This design was run with a modified .lib file in place of the original IHP SG13G2 PDK's. Gate delays, capacitances and power were changed (see the excerpt below), so these are not the results of the original IHP SG13G2. The PDK's .lef, .gds and wire RC files are unchanged.

<file path="config.mk">
export PLATFORM = ihp-sg13g2
export DESIGN_NAME = i2c_target_regfile_flat
export DESIGN_NICKNAME = d
export VERILOG_FILES = /design/src/rtl/i2c_target_regfile_if.sv /design/src/rtl/i2c_target_regfile.sv /design/src/flat_wrapper.sv
export SDC_FILE = /design/constraint.sdc
export NUM_CORES = 1
export LEC_CHECK = 0
export ABC_AREA = 1
export BUFFER_PORTS_ARGS = -buffer_cell sg13g2_buf_1
export CORE_UTILIZATION = 40
export CTS_BUF_LIST = sg13g2_buf_8 sg13g2_buf_16
export DETAILED_ROUTE_END_ITERATION = 8
export GPL_ROUTABILITY_DRIVEN = 0
export LIB_FILES = /design/modified/sg13g2_stdcell_typ_1p20V_25C.lib
export PLACE_DENSITY_LB_ADDON = 0.05
export SETUP_SLACK_MARGIN = 0.3
export SYNTH_ARGS = -nofsm -noshare
export SYNTH_HDL_FRONTEND = slang
export SYNTH_SLANG_ARGS = --single-unit
</file>
<file path="constraint.sdc">
create_clock -name scl_4x -period 3 [get_ports scl_4x]
set_input_delay 0.6 -clock scl_4x [delete_from_list [all_inputs] [get_ports scl_4x]]
set_output_delay 0.6 -clock scl_4x [all_outputs]
set_load 0.02 [all_outputs]
</file>
<file path="src/rtl/i2c_target_regfile_if.sv">
// I2C bus pins seen by the register-file target.
// master: drives SCL/SDA levels, observes the target's open-drain SDA drive.
// slave : samples SCL/SDA levels, drives its open-drain SDA enable.
interface i2c_target_regfile_if;
   logic scl_i;
   logic sda_i;
   logic sda_o;

   modport master (output scl_i, output sda_i, input sda_o);
   modport slave  (input scl_i, input sda_i, output sda_o);
endinterface

</file>
<file path="src/rtl/i2c_target_regfile.sv">
// I2C target serving a byte register file: START/Sr/STOP decode, 7-bit address
// match, register pointer with auto-increment on writes and reads, local read port
// and committed-write strobe. All decode runs on the oversampling clock scl_4x.
// Optional feature macro: I2C_TGT_GENERAL_CALL_EN (ACK general call 8'h00 as a write).
module i2c_target_regfile #(
   parameter logic [6:0]  DEV_ADDR    = 7'h08,
   parameter int unsigned NUM_REGS    = 16,
   parameter int unsigned SYNC_STAGES = 2,
   localparam int unsigned PTR_W      = (NUM_REGS > 1) ? $clog2(NUM_REGS) : 1
) (
   input  logic                scl_4x,
   input  logic                rst_n,
   i2c_target_regfile_if.slave bus,
   input  logic [PTR_W-1:0]    loc_addr,
   output logic [7:0]          loc_rdata,
   output logic                wr_valid,
   output logic [PTR_W-1:0]    wr_addr,
   output logic [7:0]          wr_data,
   output logic                busy
);

   typedef enum logic [2:0] {
      S_IDLE, S_ADDR, S_REG, S_WR, S_RD, S_IGNORE
   } state_e;

   state_e                 state_q, state_d;
   logic [SYNC_STAGES-1:0] scl_sync_q, sda_sync_q;
   logic                   scl_dly_q, sda_dly_q;
   logic [3:0]             bit_cnt_q, bit_cnt_d;
   logic                   sampled_q, sampled_d;
   logic [7:0]             shift_q, shift_d;
   logic                   mack_q, mack_d;
   logic [7:0]             tx_q, tx_d;
   logic [PTR_W-1:0]       ptr_q, ptr_d;
   logic                   sda_q, sda_d;
   logic                   busy_q, busy_d;
   logic                   wr_valid_q, wr_valid_d;
   logic [PTR_W-1:0]       wr_addr_q, wr_addr_d;
   logic [7:0]             wr_data_q, wr_data_d;
   logic                   reg_we_c;
   logic [7:0]             regs_q [NUM_REGS];

   logic scl_s, sda_s;
   logic scl_rise_c, scl_fall_c, start_c, stop_c;
   logic fall_ev_c, byte_end_c, ack_end_c;
   logic addr_ack_c, reg_ok_c;
   logic [PTR_W-1:0] ptr_inc_c;
   logic [7:0] rd_cur_c, rd_next_c;

   assign scl_s = scl_sync_q[SYNC_STAGES-1];
   assign sda_s = sda_sync_q[SYNC_STAGES-1];

   // Bus events on synchronized levels against their one-cycle-delayed copies
   assign scl_rise_c = scl_s & ~scl_dly_q;
   assign scl_fall_c = ~scl_s & scl_dly_q;
   assign start_c    = scl_s & scl_dly_q & sda_dly_q & ~sda_s;
   assign stop_c     = scl_s & scl_dly_q & ~sda_dly_q & sda_s;

   // The falling edge after START has no sampled bit behind it and is skipped
   assign fall_ev_c  = scl_fall_c & sampled_q;
   assign byte_end_c = fall_ev_c & (bit_cnt_q == 4'd7);
   assign ack_end_c  = fall_ev_c & (bit_cnt_q == 4'd8);

`ifdef I2C_TGT_GENERAL_CALL_EN
   assign addr_ack_c = (shift_q[7:1] == DEV_ADDR) || (shift_q == 8'h00);
`else
   assign addr_ack_c = (shift_q[7:1] == DEV_ADDR);
`endif

   assign reg_ok_c  = ({1'b0, shift_q} < 9'(NUM_REGS));
   assign ptr_inc_c = ptr_q + PTR_W'(1);
   assign rd_cur_c  = regs_q[ptr_q];
   assign rd_next_c = regs_q[ptr_inc_c];

   assign bus.sda_o = sda_q;
   assign busy      = busy_q;
   assign wr_valid  = wr_valid_q;
   assign wr_addr   = wr_addr_q;
   assign wr_data   = wr_data_q;
   assign loc_rdata = regs_q[loc_addr];

   // Input synchronizers and edge-detect history (idle bus level is high)
   always_ff @(posedge scl_4x or negedge rst_n) begin
      if (!rst_n) begin
         scl_sync_q <= '1;
         sda_sync_q <= '1;
         scl_dly_q  <= 1'b1;
         sda_dly_q  <= 1'b1;
      end else begin
         scl_sync_q <= SYNC_STAGES'({scl_sync_q, bus.scl_i});
         sda_sync_q <= SYNC_STAGES'({sda_sync_q, bus.sda_i});
         scl_dly_q  <= scl_s;
         sda_dly_q  <= sda_s;
      end
   end

   // State register and bit-level sequencing registers
   always_ff @(posedge scl_4x or negedge rst_n) begin
      if (!rst_n) begin
         state_q   <= S_IDLE;
         bit_cnt_q <= 4'd0;
         sampled_q <= 1'b0;
         shift_q   <= 8'h00;
         mack_q    <= 1'b1;
      end else begin
         state_q   <= state_d;
         bit_cnt_q <= bit_cnt_d;
         sampled_q <= sampled_d;
         shift_q   <= shift_d;
         mack_q    <= mack_d;
      end
   end

   // Next state: bit counting, shifting and protocol transitions
   always_comb begin
      state_d   = state_q;
      bit_cnt_d = bit_cnt_q;
      sampled_d = sampled_q;
      shift_d   = shift_q;
      mack_d    = mack_q;

      if (scl_rise_c) begin
         sampled_d = 1'b1;
         if (bit_cnt_q < 4'd8) shift_d = {shift_q[6:0], sda_s};
         else                  mack_d  = sda_s;
      end
      if (fall_ev_c) begin
         sampled_d = 1'b0;
         bit_cnt_d = (bit_cnt_q == 4'd8) ? 4'd0 : bit_cnt_q + 4'd1;
      end

      case (state_q)
         S_ADDR: begin
            if (byte_end_c && !addr_ack_c) state_d = S_IGNORE;
            else if (ack_end_c)            state_d = shift_q[0] ? S_RD : S_REG;
         end
         S_REG: begin
            if (byte_end_c && !reg_ok_c) state_d = S_IGNORE;
            else if (ack_end_c)          state_d = S_WR;
         end
         S_RD: begin
            if (ack_end_c && mack_q) state_d = S_IGNORE;
         end
         default: ;
      endcase

      if (stop_c) begin
         state_d   = S_IDLE;
         bit_cnt_d = 4'd0;
         sampled_d = 1'b0;
      end else if (start_c) begin
         state_d   = S_ADDR;
         bit_cnt_d = 4'd0;
         sampled_d = 1'b0;
      end
   end

   // Outputs: SDA drive, busy, pointer, write strobe and read shifter
   always_comb begin
      sda_d      = sda_q;
      busy_d     = busy_q;
      wr_valid_d = 1'b0;
      wr_addr_d  = wr_addr_q;
      wr_data_d  = wr_data_q;
      ptr_d      = ptr_q;
      tx_d       = tx_q;
      reg_we_c   = 1'b0;

      case (state_q)
         S_ADDR: begin
            if (byte_end_c) begin
               sda_d  = ~addr_ack_c;
               busy_d = addr_ack_c;
            end else if (ack_end_c) begin
               if (shift_q[0]) begin
                  sda_d = rd_cur_c[7];
                  tx_d  = {rd_cur_c[6:0], 1'b0};
               end else begin
                  sda_d = 1'b1;
               end
            end
         end
         S_REG: begin
            if (byte_end_c) begin
               sda_d = ~reg_ok_c;
               if (reg_ok_c) ptr_d = PTR_W'(shift_q);
            end else if (ack_end_c) begin
               sda_d = 1'b1;
            end
         end
         S_WR: begin
            if (byte_end_c) begin
               reg_we_c   = 1'b1;
               wr_valid_d = 1'b1;
               wr_addr_d  = ptr_q;
               wr_data_d  = shift_q;
               ptr_d      = ptr_inc_c;
               sda_d      = 1'b0;
            end else if (ack_end_c) begin
               sda_d = 1'b1;
            end
         end
         S_RD: begin
            if (fall_ev_c) begin
               if (bit_cnt_q == 4'd8) begin
                  ptr_d = ptr_inc_c;
                  if (!mack_q) begin
                     sda_d = rd_next_c[7];
                     tx_d  = {rd_next_c[6:0], 1'b0};
                  end else begin
                     sda_d = 1'b1;
                  end
               end else if (bit_cnt_q == 4'd7) begin
                  sda_d = 1'b1;
               end else begin
                  sda_d = tx_q[7];
                  tx_d  = {tx_q[6:0], 1'b0};
               end
            end
         end
         default: sda_d = 1'b1;
      endcase

      if (stop_c) begin
         sda_d  = 1'b1;
         busy_d = 1'b0;
      end else if (start_c) begin
         sda_d = 1'b1;
      end
   end

   // Registered outputs and datapath; reset releases SDA immediately
   always_ff @(posedge scl_4x or negedge rst_n) begin
      if (!rst_n) begin
         sda_q      <= 1'b1;
         busy_q     <= 1'b0;
         wr_valid_q <= 1'b0;
         wr_addr_q  <= '0;
         wr_data_q  <= 8'h00;
         ptr_q      <= '0;
         tx_q       <= 8'h00;
      end else begin
         sda_q      <= sda_d;
         busy_q     <= busy_d;
         wr_valid_q <= wr_valid_d;
         wr_addr_q  <= wr_addr_d;
         wr_data_q  <= wr_data_d;
         ptr_q      <= ptr_d;
         tx_q       <= tx_d;
      end
   end

   // Register file, written only from the bus
   always_ff @(posedge scl_4x or negedge rst_n) begin
      if (!rst_n) begin
         regs_q <= '{default: 8'h00};
      end else if (reg_we_c) begin
         regs_q[ptr_q] <= shift_q;
      end
   end

endmodule
</file>
<file path="src/flat_wrapper.sv">
// flat-port wrapper written by rule: the top's interface ports become plain ports
module i2c_target_regfile_flat 
#(
   parameter logic [6:0]  DEV_ADDR    = 7'h08,
   parameter int unsigned NUM_REGS    = 16,
   parameter int unsigned SYNC_STAGES = 2,
   localparam int unsigned PTR_W      = (NUM_REGS > 1) ? $clog2(NUM_REGS) : 1
)
  (scl_4x, rst_n, loc_addr, loc_rdata, wr_valid, wr_addr, wr_data, busy, bus_scl_i, bus_sda_i, bus_sda_o);
  i2c_target_regfile_if bus_i ();
  input  logic scl_4x;
  input  logic rst_n;
  input  logic [PTR_W-1:0] loc_addr;
  output logic [7:0] loc_rdata;
  output logic wr_valid;
  output logic [PTR_W-1:0] wr_addr;
  output logic [7:0] wr_data;
  output logic busy;
  input wire logic [$bits(bus_i.scl_i)-1:0] bus_scl_i;
  input wire logic [$bits(bus_i.sda_i)-1:0] bus_sda_i;
  output wire logic [$bits(bus_i.sda_o)-1:0] bus_sda_o;
  assign bus_i.scl_i = bus_scl_i;
  assign bus_i.sda_i = bus_sda_i;
  assign bus_sda_o = bus_i.sda_o;
  i2c_target_regfile #(.DEV_ADDR(DEV_ADDR), .NUM_REGS(NUM_REGS), .SYNC_STAGES(SYNC_STAGES)) u_core (.scl_4x(scl_4x), .rst_n(rst_n), .bus(bus_i), .loc_addr(loc_addr), .loc_rdata(loc_rdata), .wr_valid(wr_valid), .wr_addr(wr_addr), .wr_data(wr_data), .busy(busy));
endmodule
</file>
<file path="ihp-sg13g2_excerpts/config.mk">
# From ihp-sg13g2/config.mk (excerpt)
# The design's config.mk overrides what is set with ?=.
export DONT_USE_CELLS += \
sg13g2_lgcp_1 \
sg13g2_sighold \
sg13g2_slgcp_1 \
sg13g2_dfrbp_2
export CORE_MARGIN ?= 17.5
export PLACE_DENSITY ?= 0.65
export MIN_ROUTING_LAYER    ?= Metal2
export MAX_ROUTING_LAYER    ?= Metal5
</file>
<file path="ihp-sg13g2_excerpts/tech.lef">
# From ihp-sg13g2/lef/sg13g2_tech.lef (excerpt)
LAYER Metal2
  TYPE ROUTING ;
  DIRECTION VERTICAL ;
  PITCH 0.48 ;
  WIDTH 0.20 ;
END Metal2
LAYER Metal3
  TYPE ROUTING ;
  DIRECTION HORIZONTAL ;
  PITCH 0.42 ;
  WIDTH 0.20 ;
END Metal3
LAYER Metal4
  TYPE ROUTING ;
  DIRECTION VERTICAL ;
  PITCH 0.48 ;
  WIDTH 0.20 ;
END Metal4
LAYER Metal5
  TYPE ROUTING ;
  DIRECTION HORIZONTAL ;
  PITCH 0.42 ;
  WIDTH 0.20 ;
END Metal5
# From ihp-sg13g2/lef/sg13g2_stdcell.lef (excerpt)
SITE CoreSite
  CLASS CORE ;
  SIZE 0.48 BY 3.78 ;
END CoreSite
</file>
<file path="ihp-sg13g2_excerpts/setRC.tcl">
# From ihp-sg13g2/setRC.tcl (excerpt)
# Resistance in kohm and capacitance in pF, per um of wire. Final timing uses extracted values instead.
set_layer_rc -layer Metal2 -resistance 2.53519E-03 -capacitance 1.69121E-04
set_layer_rc -layer Metal3 -resistance 1.54329E-03 -capacitance 1.82832E-04
set_layer_rc -layer Metal4 -resistance 6.31424E-04 -capacitance 1.66454E-04
set_layer_rc -layer Metal5 -resistance 6.84051E-04 -capacitance 8.57431E-05
set_wire_rc -signal -resistance 2.07259E-03 -capacitance 1.73072E-04
set_wire_rc -clock -resistance 2.48603E-03 -capacitance 1.44812E-04
</file>
<file path="ihp-sg13g2_excerpts/modified/cells.lib">
/* Modified .lib (not the original IHP SG13G2 values) */
/* An excerpt, not the whole library; the values are the modified ones that the flow read. It holds,
   for a selection of cell families, the type with the most instances after synthesis of the first
   run. It also covers part of the worst setup path after layout of the first run. Some of that
   path's arcs have their delay table, with only the index points near the path's slews and loads.
   Where several tables fit an arc's edges, the slowest sets its delay; tables that set no delay on
   this path are left out. The other tables are samples, cut to their first index points. Everything
   else is left out. */
/* /design/modified/sg13g2_stdcell_typ_1p20V_25C.lib (modified) */
library (sg13g2_stdcell_typ_1p20V_25C) {
  delay_model : table_lookup;
  capacitive_load_unit (1,pf);
  leakage_power_unit : "1pW";
  time_unit : "1ns";
  voltage_unit : "1V";
  input_threshold_pct_fall : 50;
  input_threshold_pct_rise : 50;
  nom_voltage : 1.2;
  output_threshold_pct_fall : 50;
  output_threshold_pct_rise : 50;
  slew_lower_threshold_pct_fall : 20;
  slew_lower_threshold_pct_rise : 20;
  slew_upper_threshold_pct_fall : 80;
  slew_upper_threshold_pct_rise : 80;
  power_lut_template (POWER_7x7ds1) {
    variable_1 : input_transition_time;
    variable_2 : total_output_net_capacitance;
  }
  lu_table_template (TIMING_DELAY_7x7ds1) {
    variable_1 : input_net_transition;
    variable_2 : total_output_net_capacitance;
  }
  power_lut_template (passive_POWER_7x1ds1) {
    variable_1 : input_transition_time;
  }
  cell (sg13g2_a21oi_1) {
    area : 9.072;
    cell_leakage_power : 223.23;
    pin (Y) {
      direction : "output";
      function : "!((A1*A2)+B1)";
      timing () {
        related_pin : "B1";
        timing_sense : negative_unate;
        timing_type : combinational;
        when : "(A1 * !A2)";
        cell_rise (TIMING_DELAY_7x7ds1) {
          index_1 ("0.0186, 0.0966, 0.174");
          index_2 ("0.001, 0.0234, 0.039");
          values ( \
            "0.0455794, 0.183218, 0.276514", \
            "0.0736184, 0.219513, 0.313063", \
            "0.0907047, 0.254125, 0.348651" \
          );
        }
      }
    }
    pin (A1) {
      direction : "input";
      capacitance : 0.00340573;
      rise_capacitance : 0.00337409;
      fall_capacitance : 0.00343737;
    }
    pin (A2) {
      direction : "input";
      capacitance : 0.00344592;
      rise_capacitance : 0.00349828;
      fall_capacitance : 0.00339357;
    }
    pin (B1) {
      direction : "input";
      capacitance : 0.00325247;
      rise_capacitance : 0.00333214;
      fall_capacitance : 0.0031728;
    }
  }
  cell (sg13g2_and3_1) {
    area : 12.7008;
    cell_leakage_power : 184.794;
    pin (X) {
      direction : "output";
      function : "(A*B*C)";
      timing () {
        related_pin : "A";
        timing_sense : positive_unate;
        timing_type : combinational;
        cell_rise (TIMING_DELAY_7x7ds1) {
          index_1 ("0.0186, 0.0966");
          index_2 ("0.001, 0.0234, 0.039");
          values ( \
            "0.0845064, 0.155578, 0.196903", \
            "0.114398, 0.185949, 0.227545" \
          );
        }
      }
    }
    pin (A) {
      direction : "input";
      capacitance : 0.00304286;
      rise_capacitance : 0.00303432;
      fall_capacitance : 0.0030514;
    }
    pin (B) {
      direction : "input";
      capacitance : 0.00301729;
      rise_capacitance : 0.00306784;
      fall_capacitance : 0.00296675;
    }
    pin (C) {
      direction : "input";
      capacitance : 0.00302698;
      rise_capacitance : 0.00309193;
      fall_capacitance : 0.00296202;
    }
  }
  cell (sg13g2_buf_1) {
    area : 7.2576;
    cell_leakage_power : 225.047;
    pin (X) {
      direction : "output";
      function : "A";
      timing () {
        related_pin : "A";
        timing_sense : positive_unate;
        timing_type : combinational;
        cell_rise (TIMING_DELAY_7x7ds1) {
          index_1 ("0.0186, 0.0966, 0.174, 0.3294");
          index_2 ("0.001, 0.0234, 0.039, 0.0648, 0.108");
          values ( \
            "0.057653, 0.133765, 0.184314, 0.26775, 0.407124", \
            "0.0962502, 0.173104, 0.223735, 0.30704, 0.446628", \
            "0.120394, 0.198104, 0.248638, 0.332084, 0.471484", \
            "0.154173, 0.235137, 0.285576, 0.368645, 0.507882" \
          );
        }
      }
    }
    pin (A) {
      direction : "input";
      capacitance : 0.00296504;
      rise_capacitance : 0.00300348;
      fall_capacitance : 0.00292661;
    }
  }
  cell (sg13g2_dfrbpq_1) {
    area : 48.9888;
    cell_leakage_power : 678.986;
    pin (Q) {
      direction : "output";
      function : "IQ";
      timing () {
        related_pin : "CLK";
        timing_sense : non_unate;
        timing_type : rising_edge;
        cell_rise (TIMING_DELAY_7x7ds1) {
          index_1 ("0.0186, 0.0966");
          index_2 ("0.001, 0.0234");
          values ( \
            "0.192264, 0.272514", \
            "0.238476, 0.319433" \
          );
        }
      }
    }
    pin (CLK) {
      direction : "input";
      capacitance : 0.00285277;
      rise_capacitance : 0.00305843;
      fall_capacitance : 0.00261283;
      internal_power () {
        rise_power (passive_POWER_7x1ds1) {
          index_1 ("0.0186, 0.0966, 0.174");
          values ( \
            "0.00927931, 0.00895482, 0.008977" \
          );
        }
      }
    }
    pin (D) {
      direction : "input";
      capacitance : 0.00146221;
      rise_capacitance : 0.00145182;
      fall_capacitance : 0.00147261;
    }
    pin (RESET_B) {
      direction : "input";
      capacitance : 0.00523926;
      rise_capacitance : 0.00524949;
      fall_capacitance : 0.00523073;
    }
    ff (IQ,IQN) {
      clear : "RESET_B'";
      clocked_on : "CLK";
      next_state : "D";
    }
  }
  cell (sg13g2_inv_1) {
    area : 5.4432;
    cell_leakage_power : 110.256;
    pin (Y) {
      direction : "output";
      function : "!(A)";
      timing () {
        related_pin : "A";
        timing_sense : negative_unate;
        timing_type : combinational;
        cell_rise (TIMING_DELAY_7x7ds1) {
          index_1 ("0.0186, 0.0966, 0.174");
          index_2 ("0.001, 0.0234, 0.039");
          values ( \
            "0.0170687, 0.0704644, 0.106354", \
            "0.0330617, 0.105725, 0.143044", \
            "0.0410512, 0.133655, 0.175327" \
          );
        }
      }
    }
    pin (A) {
      direction : "input";
      capacitance : 0.00283878;
      rise_capacitance : 0.00289001;
      fall_capacitance : 0.00278755;
    }
  }
  cell (sg13g2_nand2_1) {
    area : 7.2576;
    cell_leakage_power : 91.8075;
    pin (Y) {
      direction : "output";
      function : "!(A*B)";
      timing () {
        related_pin : "A";
        timing_sense : negative_unate;
        timing_type : combinational;
        cell_fall (TIMING_DELAY_7x7ds1) {
          index_1 ("0.174, 0.3294, 0.6408");
          index_2 ("0.001, 0.0234");
          values ( \
            "0.0690613, 0.211258", \
            "0.0875007, 0.270013", \
            "0.11365, 0.356711" \
          );
        }
      }
      internal_power () {
        related_pin : "B";
        rise_power (POWER_7x7ds1) {
          index_1 ("0.0186, 0.0966");
          index_2 ("0.001, 0.0234, 0.039");
          values ( \
            "0.0015537, 0.00167122, 0.00165156", \
            "0.00143219, 0.00156279, 0.00156693" \
          );
        }
      }
    }
    pin (A) {
      direction : "input";
      capacitance : 0.00300137;
      rise_capacitance : 0.00304475;
      fall_capacitance : 0.00295799;
    }
    pin (B) {
      direction : "input";
      capacitance : 0.00309724;
      rise_capacitance : 0.00321987;
      fall_capacitance : 0.00297461;
    }
  }
  cell (sg13g2_nor2_1) {
    area : 7.2576;
    cell_leakage_power : 121.068;
    pin (Y) {
      direction : "output";
      function : "!(A+B)";
      internal_power () {
        related_pin : "B";
        rise_power (POWER_7x7ds1) {
          index_1 ("0.0186, 0.0966");
          index_2 ("0.001, 0.0234, 0.039");
          values ( \
            "0.00143851, 0.00170757, 0.00170918", \
            "0.00138479, 0.00154445, 0.00156732" \
          );
        }
      }
    }
    pin (A) {
      direction : "input";
      capacitance : 0.0040137;
      rise_capacitance : 0.00397608;
      fall_capacitance : 0.00405132;
    }
    pin (B) {
      direction : "input";
      capacitance : 0.00385316;
      rise_capacitance : 0.00395046;
      fall_capacitance : 0.00375585;
    }
  }
  cell (sg13g2_nor3_1) {
    area : 9.072;
    pin (Y) {
      direction : "output";
      function : "!(A+B+C)";
      timing () {
        related_pin : "B";
        timing_sense : negative_unate;
        timing_type : combinational;
        cell_fall (TIMING_DELAY_7x7ds1) {
          index_1 ("0.0966, 0.174");
          index_2 ("0.001, 0.0234, 0.039");
          values ( \
            "0.0444242, 0.098732, 0.127378", \
            "0.0571088, 0.126964, 0.160515" \
          );
        }
      }
    }
    pin (A) {
      direction : "input";
      capacitance : 0.00397449;
      rise_capacitance : 0.00392057;
      fall_capacitance : 0.0040284;
    }
    pin (B) {
      direction : "input";
      capacitance : 0.00398938;
      rise_capacitance : 0.0039767;
      fall_capacitance : 0.00400208;
    }
    pin (C) {
      direction : "input";
      capacitance : 0.00382636;
      rise_capacitance : 0.00392856;
      fall_capacitance : 0.00372417;
    }
  }
  cell (sg13g2_o21ai_1) {
    area : 9.072;
    cell_leakage_power : 206.423;
    pin (Y) {
      direction : "output";
      function : "!((A1+A2)*B1)";
      timing () {
        related_pin : "A1";
        timing_sense : negative_unate;
        timing_type : combinational;
        cell_rise (TIMING_DELAY_7x7ds1) {
          index_1 ("0.0186, 0.0966, 0.174");
          index_2 ("0.001, 0.0234, 0.039");
          values ( \
            "0.082215, 0.275061, 0.40711", \
            "0.117278, 0.314919, 0.447317", \
            "0.140077, 0.349031, 0.481913" \
          );
        }
      }
    }
    pin (A1) {
      direction : "input";
      capacitance : 0.00370871;
      rise_capacitance : 0.0038106;
      fall_capacitance : 0.00360681;
    }
    pin (A2) {
      direction : "input";
      capacitance : 0.00367466;
      rise_capacitance : 0.00388029;
      fall_capacitance : 0.00346903;
    }
    pin (B1) {
      direction : "input";
      capacitance : 0.00353059;
      rise_capacitance : 0.00362958;
      fall_capacitance : 0.0034316;
    }
  }
  cell (sg13g2_xnor2_1) {
    area : 14.5152;
    cell_leakage_power : 272.674;
    pin (Y) {
      direction : "output";
      function : "!(A^B)";
      timing () {
        related_pin : "A";
        timing_sense : non_unate;
        timing_type : combinational;
        cell_rise (TIMING_DELAY_7x7ds1) {
          index_1 ("0.0186, 0.0966, 0.174");
          index_2 ("0.001, 0.0234, 0.039");
          values ( \
            "0.0592917, 0.203192, 0.301218", \
            "0.0893122, 0.238255, 0.336678", \
            "0.107961, 0.26854, 0.367813" \
          );
        }
      }
    }
    pin (A) {
      direction : "input";
      capacitance : 0.00708346;
      rise_capacitance : 0.00712527;
      fall_capacitance : 0.00704164;
    }
    pin (B) {
      direction : "input";
      capacitance : 0.00641127;
      rise_capacitance : 0.00643811;
      fall_capacitance : 0.00638443;
    }
  }
}
</file>
The following results are with the modified .lib, not the original.
# Yosys cells after proc, flatten, opt, wreduce, memory -nomap -nowiden

Index checks and enable logic that the tools add are counted.

$add $sub $neg: 2
Multipliers: 0
Divide/modulo/power cells: 0
$lt $le $gt $ge: 6
Eq/ne operators: 22
Shift operators: 0
Mux-type cells: 61
Bitwise gates (word level): 20
Reductions and logical operators: 21

Operators by type and width:

| operator            | number |
|---|---|
| $bwmux 128          | 1 |
| $mux 8              | 14 |
| $bmux 8 s4          | 3 |
| $mux 4              | 9 |
| $demux 8 s4         | 1 |
| $mux 3              | 8 |
| $mux 1              | 21 |
| $pmux 8 s2          | 1 |
| $ge 5x5->1 const B  | 3 |
| $ne 5x1->1 const B  | 3 |
| $not 4->5           | 3 |
| $ne 2x1->1 const B  | 7 |
| $pmux 4 s3          | 1 |
| $and 1x1->1         | 10 |
| $reduce_and 2->1    | 5 |
| $pmux 3 s3          | 1 |
| $add 4x1->4 const B | 2 |
| $lt 8x5->1 const B  | 1 |
| $ne 4x1->1 const B  | 2 |
| $eq 7x4->1 const B  | 1 |
| $not 1->1           | 7 |
| $reduce_and 7->1    | 1 |
| $eq 3x2->1 const B  | 2 |
| $reduce_and 6->1    | 1 |
| 17 further kinds    | 24 |

Register bits: 178
Bits in latches: 0
Memory bits (writable): 0
Memory bits (read-only): 0
Input bits: 8
Output and inout bits: 23
Memories kept: 0

# Longest topological paths before layout

Gate-level depths: netlist of the first run.

Word-level depth: 11
Gate-level depth with buffers: 15
Mapped depth without buffers: 13

# Worst setup path after synthesis of the first run

No wires, ideal clock.

Path type: input to output
From: in loc_addr[2]
To: out loc_rdata[7]
Data arrival time: 1.628 ns
Setup slack: 0.772 ns
Stages on the path: 7
Buffers on the path: 3
Cells stage by stage: buf_1 buf_1 buf_1 nand2_1 a221oi_1 nor3_1 a21oi_1

Longest elaborated chain between the ends: 4

Ends and longest elaborated chain:

| what                                       | line                     | RTL |
|---|---|---|
| from (decl)                                | flat_wrapper.sv:13       | `input logic [PTR_W-1:0] loc_addr;` |
| $not 4->5 (not written as such)            | i2c_target_regfile.sv:80 | `assign loc_rdata = regs_q[loc_addr];` |
| $bmux 8 s4                                 | i2c_target_regfile.sv:80 |  |
| $mux 8 (not written as such) (2 in series) | i2c_target_regfile.sv:80 |  |
| to (decl)                                  | flat_wrapper.sv:14       | `output logic [7:0] loc_rdata;` |

Every way passes these cells. The select of a mux whose other input is x is not followed.

# Worst setup path in the final report of the first run

Ends and elaborated chain as after synthesis.

# The excerpt's cells in the synthesized netlist of the first run

Instances and area:

| cell             | number | total area (µm²) |
|---|---|---|
| nand2_1          | 330    | 2,395.0 |
| nor2_1           | 326    | 2,366.0 |
| o21ai_1          | 181    | 1,642.0 |
| dfrbpq_1         | 177    | 8,671.0 |
| a21oi_1          | 156    | 1,415.2 |
| inv_1            | 117    | 636.9 |
| nor3_1           | 75     | 680.4 |
| buf_1            | 65     | 471.7 |
| xnor2_1          | 1      | 14.5 |
| and3_1           | 1      | 12.7 |
| other types (14) | 124    | 1,344.1 |
| total            | 1,553  | 19,649.5 |

# Cell delays on the worst setup path of the routed design of the first run

Extracted parasitics: loads include the wires, and delays are computed at the effective capacitance, not at the whole load.

Path type: input to output
Arrival at the input port: 0.6000 ns

Arc by arc:

| cell     | pins    | transitions  | wire delay to the input (ns) | slew at the input (ns) | load (pF) | cell delay (ns) | output arrival (ns) |
|---|---|---|---|---|---|---|---|
| buf_1    | A -> X  | rise -> rise | 0.0000                       | 0.0001                 | 0.0491    | 0.2066          | 0.8066 |
| buf_1    | A -> X  | rise -> rise | 0.0009                       | 0.2377                 | 0.0317    | 0.2398          | 1.0473 |
| buf_1    | A -> X  | rise -> rise | 0.0002                       | 0.1573                 | 0.0402    | 0.2470          | 1.2946 |
| nand2_1  | A -> Y  | rise -> fall | 0.0004                       | 0.1964                 | 0.0065    | 0.1082          | 1.4032 |
| a221oi_1 | A2 -> Y | fall -> rise | 0.0001                       | 0.0798                 | 0.0060    | 0.1924          | 1.5956 |
| nor3_1   | B -> Y  | rise -> fall | 0.0001                       | 0.1457                 | 0.0041    | 0.0613          | 1.6570 |
| a21oi_1  | B1 -> Y | fall -> rise | 0.0000                       | 0.0614                 | 0.0114    | 0.1272          | 1.7842 |
| buf_1    | A -> X  | rise -> rise | 0.0002                       | 0.1355                 | 0.0230    | 0.1841          | 1.9685 |

Data arrival time: 1.9688 ns
Required time: 2.4000 ns
Setup slack: 0.4312 ns

The following results are with the modified .lib, not the original.
==> flow_metrics.tcl, run 1 <==
set metrics [dict create \
    setup_violations 0 \
    io-pin-count 31 \
    core_sq_um 48510 \
    grt_pass1_vias 10870 \
    wire_per_inst_um 32.29 \
    synth.distinct_cells 24 \
    finalNonFillerCells 1733 \
    worstMarginPinSlew_ns 0.5401 \
    crit_top_cell "buf_1" \
    power.total_uw 6921 \
    cpMaxStageDelayCell "buf_1" \
    worstPathRequired_ns 2.40 \
    clock_path_buffers 3 \
    crit_path_max_incr_delay_ns 0.25 \
    hold_violations 0 \
    hold_class "input port to flip-flop" \
    mostFrequentLayoutCell "nand2_1" \
    crit_fanout 8 \
    taps 0 \
    power_switching_uw 2558 \
    cp.arrival_ns 1.97 \
    antenna_found_initial 0 \
    seqPwrFrac 0.422 \
    timing.final.ws_setup_ns 0.4312 \
    final_area_sq_um 22040 \
    status "complete, but fails checks" \
    postCtsSetupRepairBufs 0 \
    final-max-slew-violation-count 0 \
    via_per_inst 6.359 \
    rsz0062_at_grt "false" \
    rows 58 \
    dp_hpwl_um 43160 \
    clk_pin_slew_ns 0.03 \
    drc 0 \
    fp.dieH_um 256.6 \
    post-place-ws_ns 0.3851 \
    p_per_area_nw_per_um2 314.0 \
    syn_area_sq_um 19650 \
    final.setup.tns_ns 0 \
    cts_tree "built" \
    grt_first_pass_wirelength_um 82120 \
    placed_cell_area_sq_um 20450 \
    die_area_sq_um 65860 \
    grtUsageTotal 0.1125 \
    clock-sinks 177 \
    antennaDiodeCount 0 \
    numCtsBuffers 49 \
    netlist_instances 1553 \
    power_frac_comb 0.277 \
    violations "fanout limit" \
    drv_fanout 1 \
    cap_violations 0 \
    drtPass1Iterations 5 \
    syn_to_final_growth_pct 12.15 \
    skew_ns 0.01022 \
    crit_type "input port to output port" \
    port-buffer-count 30 \
    timing.final.crit_share 0.8563 \
    synth_fp_nets 1561 \
    grt_overflow 0 \
    fin_crit_ns 2.569 \
    root_buffer "buf_8" \
    initial_core_util 0.4050 \
    cp_cell_sequence "buf_1, buf_1, buf_1, nand2_1, a221oi_1, nor3_1, a21oi_1, buf_1" \
    intPower_uw 4360 \
    ir_drop_mv 12.17 \
    leakage_uw 2.643 \
    ant_nets 0 \
    vias 11020 \
    max_slew_margin 0.7846 \
    power.share.switching 0.3696 \
    drt_iter0_markers 619 \
    nets 1728 \
    ys_seq_elements 177 \
    worstSkewPairLatency_ns 0.50 \
    max_freq_mhz 389.3 \
    p_clk_frac 0.302 \
    layout_common_cells "330 x nand2_1, 326 x nor2_1, 193 x buf_1" \
    drive_gt1_frac 0.05540 \
    routed_wl_um 55960 \
    die_w_um 256.6 \
    htreeDepth 5 \
    critPathCaptureType "output port" \
    grt_start_max_net_pins 17 \
    avgSynthCellArea_sq_um 12.65 \
    synth.yosys.seq_area_share 0.4413 \
    critPathLaunchType "input port" \
    yosysWarnings 1 \
    dp.cells 1669 \
]
## stage by stage
stage / hold WS, ns / utilization
2_1_floorplan: 0.2274 / -
4_1_cts: 0.1770 / 0.4542
3_3_place_gp: 0.2290 / 0.4215
3_5_place_dp: 0.2282 / 0.4215
5_1_grt: 0.1622 / 0.4543
6_report: 0.2160 / 0.4543
## final cells by class
| cell class | count | area [sq um] |
|---|---|---|
| fill | 3056 | 26480 |
| multi-input combinational | 1161 | 9506 |
| sequential | 177 | 8671 |
| timing repair buffer | 211 | 1604 |
| clock buffer | 49 | 1504 |
| inverter | 120 | 671.3 |
| clock inverter | 15 | 81.65 |
## synth_stat cells
library cell	instances	share of area
nor2b_1	18	0.0083
nor3_1	75	0.035
nand2_1	330	0.12
and2_1	1	0.00046
nor2_1	326	0.12
inv_4	3	0.0017
and3_1	1	0.00065
nand3_1	16	0.0074
nand3b_1	9	0.0058
a22oi_1	11	0.0061
nand2b_1	3	0.0014
inv_1	117	0.032
nor3_2	3	0.0025
dfrbpq_1	177	0.44
nor2_2	6	0.0033
buf_2	19	0.0088
xnor2_1	1	0.00074
buf_4	11	0.0081
buf_1	65	0.024
a21oi_1	156	0.072
nand2_2	16	0.0089
o21ai_1	181	0.084
a221oi_1	6	0.0044
a21o_1	2	0.0013
## worst max-delay path, delay by kind of cell
family | cells | cell delay, ns
compound gates | 2 | 0.32
simple gates | 2 | 0.17
buf+inv | 4 | 0.88
## state kept, by name (all words and copies together), names as in the netlist
signal             flops
u_core.bit_cnt_q       4
u_core.bus.sda_o       1
u_core.busy            1
u_core.mack_q          1
u_core.ptr_q           4
u_core.regs_q        128
u_core.sampled_q       1
u_core.scl_dly_q       1
u_core.scl_sync_q      2
u_core.sda_dly_q       1
u_core.sda_sync_q      2
u_core.shift_q         8
u_core.state_q         3
u_core.tx_q            7
u_core.wr_addr         4
u_core.wr_data         8
u_core.wr_valid        1
## power groups by stage
stage	clock network, uW	logic [uW]	registers (uW)
2_1_floorplan	0	1140	2900
3_3_place_gp	0	1880	2950
3_5_place_dp	0	1870	2950
4_1_cts	2110	1880	2920
5_1_grt	2230	2090	2930
6_report	2090	1910	2920
## cells by family (layout without fill, tap and decap cells)
| kind of cell | after synthesis | count (layout) | share of synthesized area |
|---|---|---|---|
| flip-flops | 177 | 177 | 0.4413 |
| buffers and inverters | 215 | 395 | 0.07498 |
| AND/OR/NAND/NOR | 804 | 804 | 0.3156 |
| XOR/XNOR | 1 | 1 | 0.0007387 |
| AO/OA/AOI/OAI | 356 | 356 | 0.1674 |
## metal layers
| layer | GRT usage | wire (um) |
|---|---|---|
| Metal3 | 0.1940 | 27160 |
| Metal5 | 0 | 13 |
| Metal4 | 0.001971 | 2139 |
| Metal2 | 0.2596 | 26640 |
## worst paths after layout
check | startpoint | slack (ns) | cells after the start | to
max | loc_addr[2] | 0.43 | 8 | loc_rdata[7]
min | bus_scl_i | 0.22 | 2 | u_core.scl_sync_q[0]$_DFF_PN1_
max reg2reg | u_core.ptr_q[1]$_DFFE_PN0P_ | 0.72 | 14 | u_core.tx_q[2]$_DFFE_PN0P_
min reg2reg | u_core.sda_sync_q[0]$_DFF_PN1_ | 0.24 | 0 | u_core.sda_sync_q[1]$_DFF_PN1_
max in group asynchronous | rst_n | 1.60 | 3 | u_core.regs_q[33]$_DFFE_PN0P_
min in group asynchronous | rst_n | 0.82 | 2 | u_core.regs_q[56]$_DFFE_PN0P_
## timing repair
action,4_1_cts,5_1_grt
hold buffers,0,0
endpoints found under the hold margin,0,0
endpoints found under the setup margin,0,3
resized for setup,0,2
Power figures use the tool's default switching activity.
==> run 2, diff against run 1 <==
- CORE_UTILIZATION: 40 -> 60
The following results are with the modified .lib, not the original.
==> run 2 against run 1 <==
  * The run still ends with fanout limit unresolved
  * Utilization increased by 23 points
  * Global-route usage increased by 3.2 points
  * Non-clock buffer count decreased by 7
  * Critical path depth increased by 1
  * Clock skew decreased by 0.0039 ns
  * Wire length decreased by 10%
  * Die area decreased by 29%
  * Sequential share of layout area increased by 0.19 points
  * Count of clock-buffer cells in the layout unchanged
  * Largest power group unchanged
==> flow_metrics.tcl, run 2 (synthesis results as in run 1) <==
set metrics [dict create \
    antenna_found_initial 0 \
    wire_per_inst_um 29.02 \
    antennaDiodeCount 0 \
    vias 11390 \
    max_freq_mhz 383.9 \
    fin_crit_ns 2.605 \
    reg2reg_depth 11 \
    power.share.switching 0.3603 \
    mostFrequentLayoutCell "nand2_1" \
    hold_buffers 0 \
    routed_wl_um 50080 \
    rows 47 \
    dp_hpwl_um 38600 \
    p_per_area_nw_per_um2 309.8 \
    p_clk_frac 0.305 \
    cp_cell_sequence "buf_1, inv_1, buf_2, buf_1, o21ai_1, o21ai_1, nand3b_1, nand2_1, buf_1" \
    worstMarginPinSlew_ns 0.5332 \
    leakage_uw 1.135 \
    grt_overflow 0 \
    largest_reg_flops 128 \
    grt_start_max_net_pins 17 \
    max_slew_margin 0.7874 \
    worst-path-buf-inv 5 \
    cts_tree "built" \
    clock_path_buffers 3 \
    layout_common_cells "330 x nand2_1, 326 x nor2_1, 193 x buf_1" \
    io-pin-count 31 \
    crit_path_max_incr_delay_ns 0.22 \
    taps 0 \
    nets 1721 \
    crit_fanout 8 \
    root_buffer "buf_8" \
    grt_first_pass_wirelength_um 75890 \
    rsz0062_at_grt "false" \
    ant_nets 0 \
    drtPass1Iterations 5 \
    power_switching_uw 2448 \
    port-buffer-count 30 \
    hold_violations 0 \
    postCtsSetupRepairBufs 0 \
    worstSkewPairLatency_ns 0.50 \
    timing.final.crit_share 0.8683 \
    crit_type "input port to output port" \
    grtUsageTotal 0.1445 \
    ir_drop_mv 8.347 \
    skew_ns 0.006288 \
    crit_top_cell "buf_1" \
    numCtsBuffers 49 \
    clk_pin_slew_ns 0.03 \
    final-max-slew-violation-count 0 \
    cp.arrival_ns 2.00 \
    hold_depth 2 \
    status "complete, but fails checks" \
    power_frac_comb 0.265 \
    crit_family "buffers and inverters" \
    drv_fanout 1 \
    cpMaxStageDelayCell "buf_1" \
    clock-sinks 177 \
    critPathCaptureType "output port" \
    worstPathRequired_ns 2.40 \
    regMostFlops "u_core.regs_q" \
    final.setup.tns_ns 0 \
    cap_violations 0 \
    syn_to_final_growth_pct 11.62 \
    power.total_uw 6794 \
    num-fill-cells 1664 \
    fp.dieH_um 216.0 \
    htreeDepth 5 \
    cp.depth 9 \
    drc 0 \
    setup_violations 0 \
    violations "fanout limit" \
    intPower_uw 4345 \
    via_per_inst 6.601 \
    die_area_sq_um 46640 \
    grt_pass1_vias 10610 \
    critPathLaunchType "input port" \
    die_w_um 216.0 \
    core_sq_um 32060 \
    drive_gt1_frac 0.05098 \
    initial_core_util 0.6128 \
    hold_class "input port to flip-flop" \
    seqPwrFrac 0.430 \
    drt_iter0_markers 936 \
]
==> run 2: layout make-up <==
cell class / count / area (sq um) / share of cell area
Multi-Input combinational cell: 1161 / 9506 / 0.4334
Inverter: 120 / 669.5 / 0.03053
Clock inverter: 15 / 81.65 / 0.003723
Timing Repair Buffer: 204 / 1501 / 0.06841
Clock buffer: 49 / 1504 / 0.06858
Sequential cell: 177 / 8671 / 0.3954
==> run 2: path summary, 6_finish.rpt <==
check	start	end	slack (ns)
min in group asynchronous	rst_n	u_core.wr_data[0]$_DFFE_PN0P_	0.82
max in group asynchronous	rst_n	u_core.regs_q[117]$_DFFE_PN0P_	1.51
hold / removal	bus_sda_i	u_core.sda_sync_q[0]$_DFF_PN1_	0.22
setup / recovery	loc_addr[2]	loc_rdata[2]	0.40
hold reg to reg	u_core.scl_sync_q[0]$_DFF_PN1_	u_core.scl_sync_q[1]$_DFF_PN1_	0.25
setup reg to reg	u_core.ptr_q[1]$_DFFE_PN0P_	u_core.tx_q[6]$_DFFE_PN0P_	0.77
==> run 2: layer usage <==
metal | up-vias | share of wire | wire [um] | global-route usage
Metal5 | - | 0.0056 | 280 | 0.0006851
Metal4 | 28 | 0.089 | 4454 | 0.005317
Metal3 | 637 | 0.47 | 23330 | 0.2414
Metal2 | 5244 | 0.44 | 22010 | 0.3403
Metal1 | 5485 | - | - | -
==> run 2: power by group through the flow <==
stage          logic (uW)  clock network [uW]  registers (uW)
6_report             1800                2070            2920
5_1_grt              1960                2180            2930
4_1_cts              1750                2070            2920
3_5_place_dp         1740                   0            2950
3_3_place_gp         1720                   0            2940
2_1_floorplan        1140                   0            2900
==> run 2: through the flow <==
| step | setup WS [ns] | util | hold slack (ns) | instance area [sq um] | cells |
|---|---|---|---|---|---|
| final | 0.3951 | 0.6840 | 0.2221 | 21930 | 1726 |
| after global routing | 0.3100 | 0.6840 | 0.1782 | 21930 | 1726 |
| after CTS | 0.4267 | 0.6840 | 0.1999 | 21930 | 1726 |
| after detailed placement | 0.4340 | 0.6345 | 0.2350 | 20340 | 1662 |
| after global placement | 0.4763 | 0.6345 | 0.2363 | 20340 | 1662 |
| after floorplan | 0.7720 | - | 0.2274 | 19650 | 1553 |
==> run 2: what timing repair did <==
action,in CTS,in global routing
endpoints found under the hold margin,0,0
resized for setup,0,1
endpoints found under the setup margin,0,1
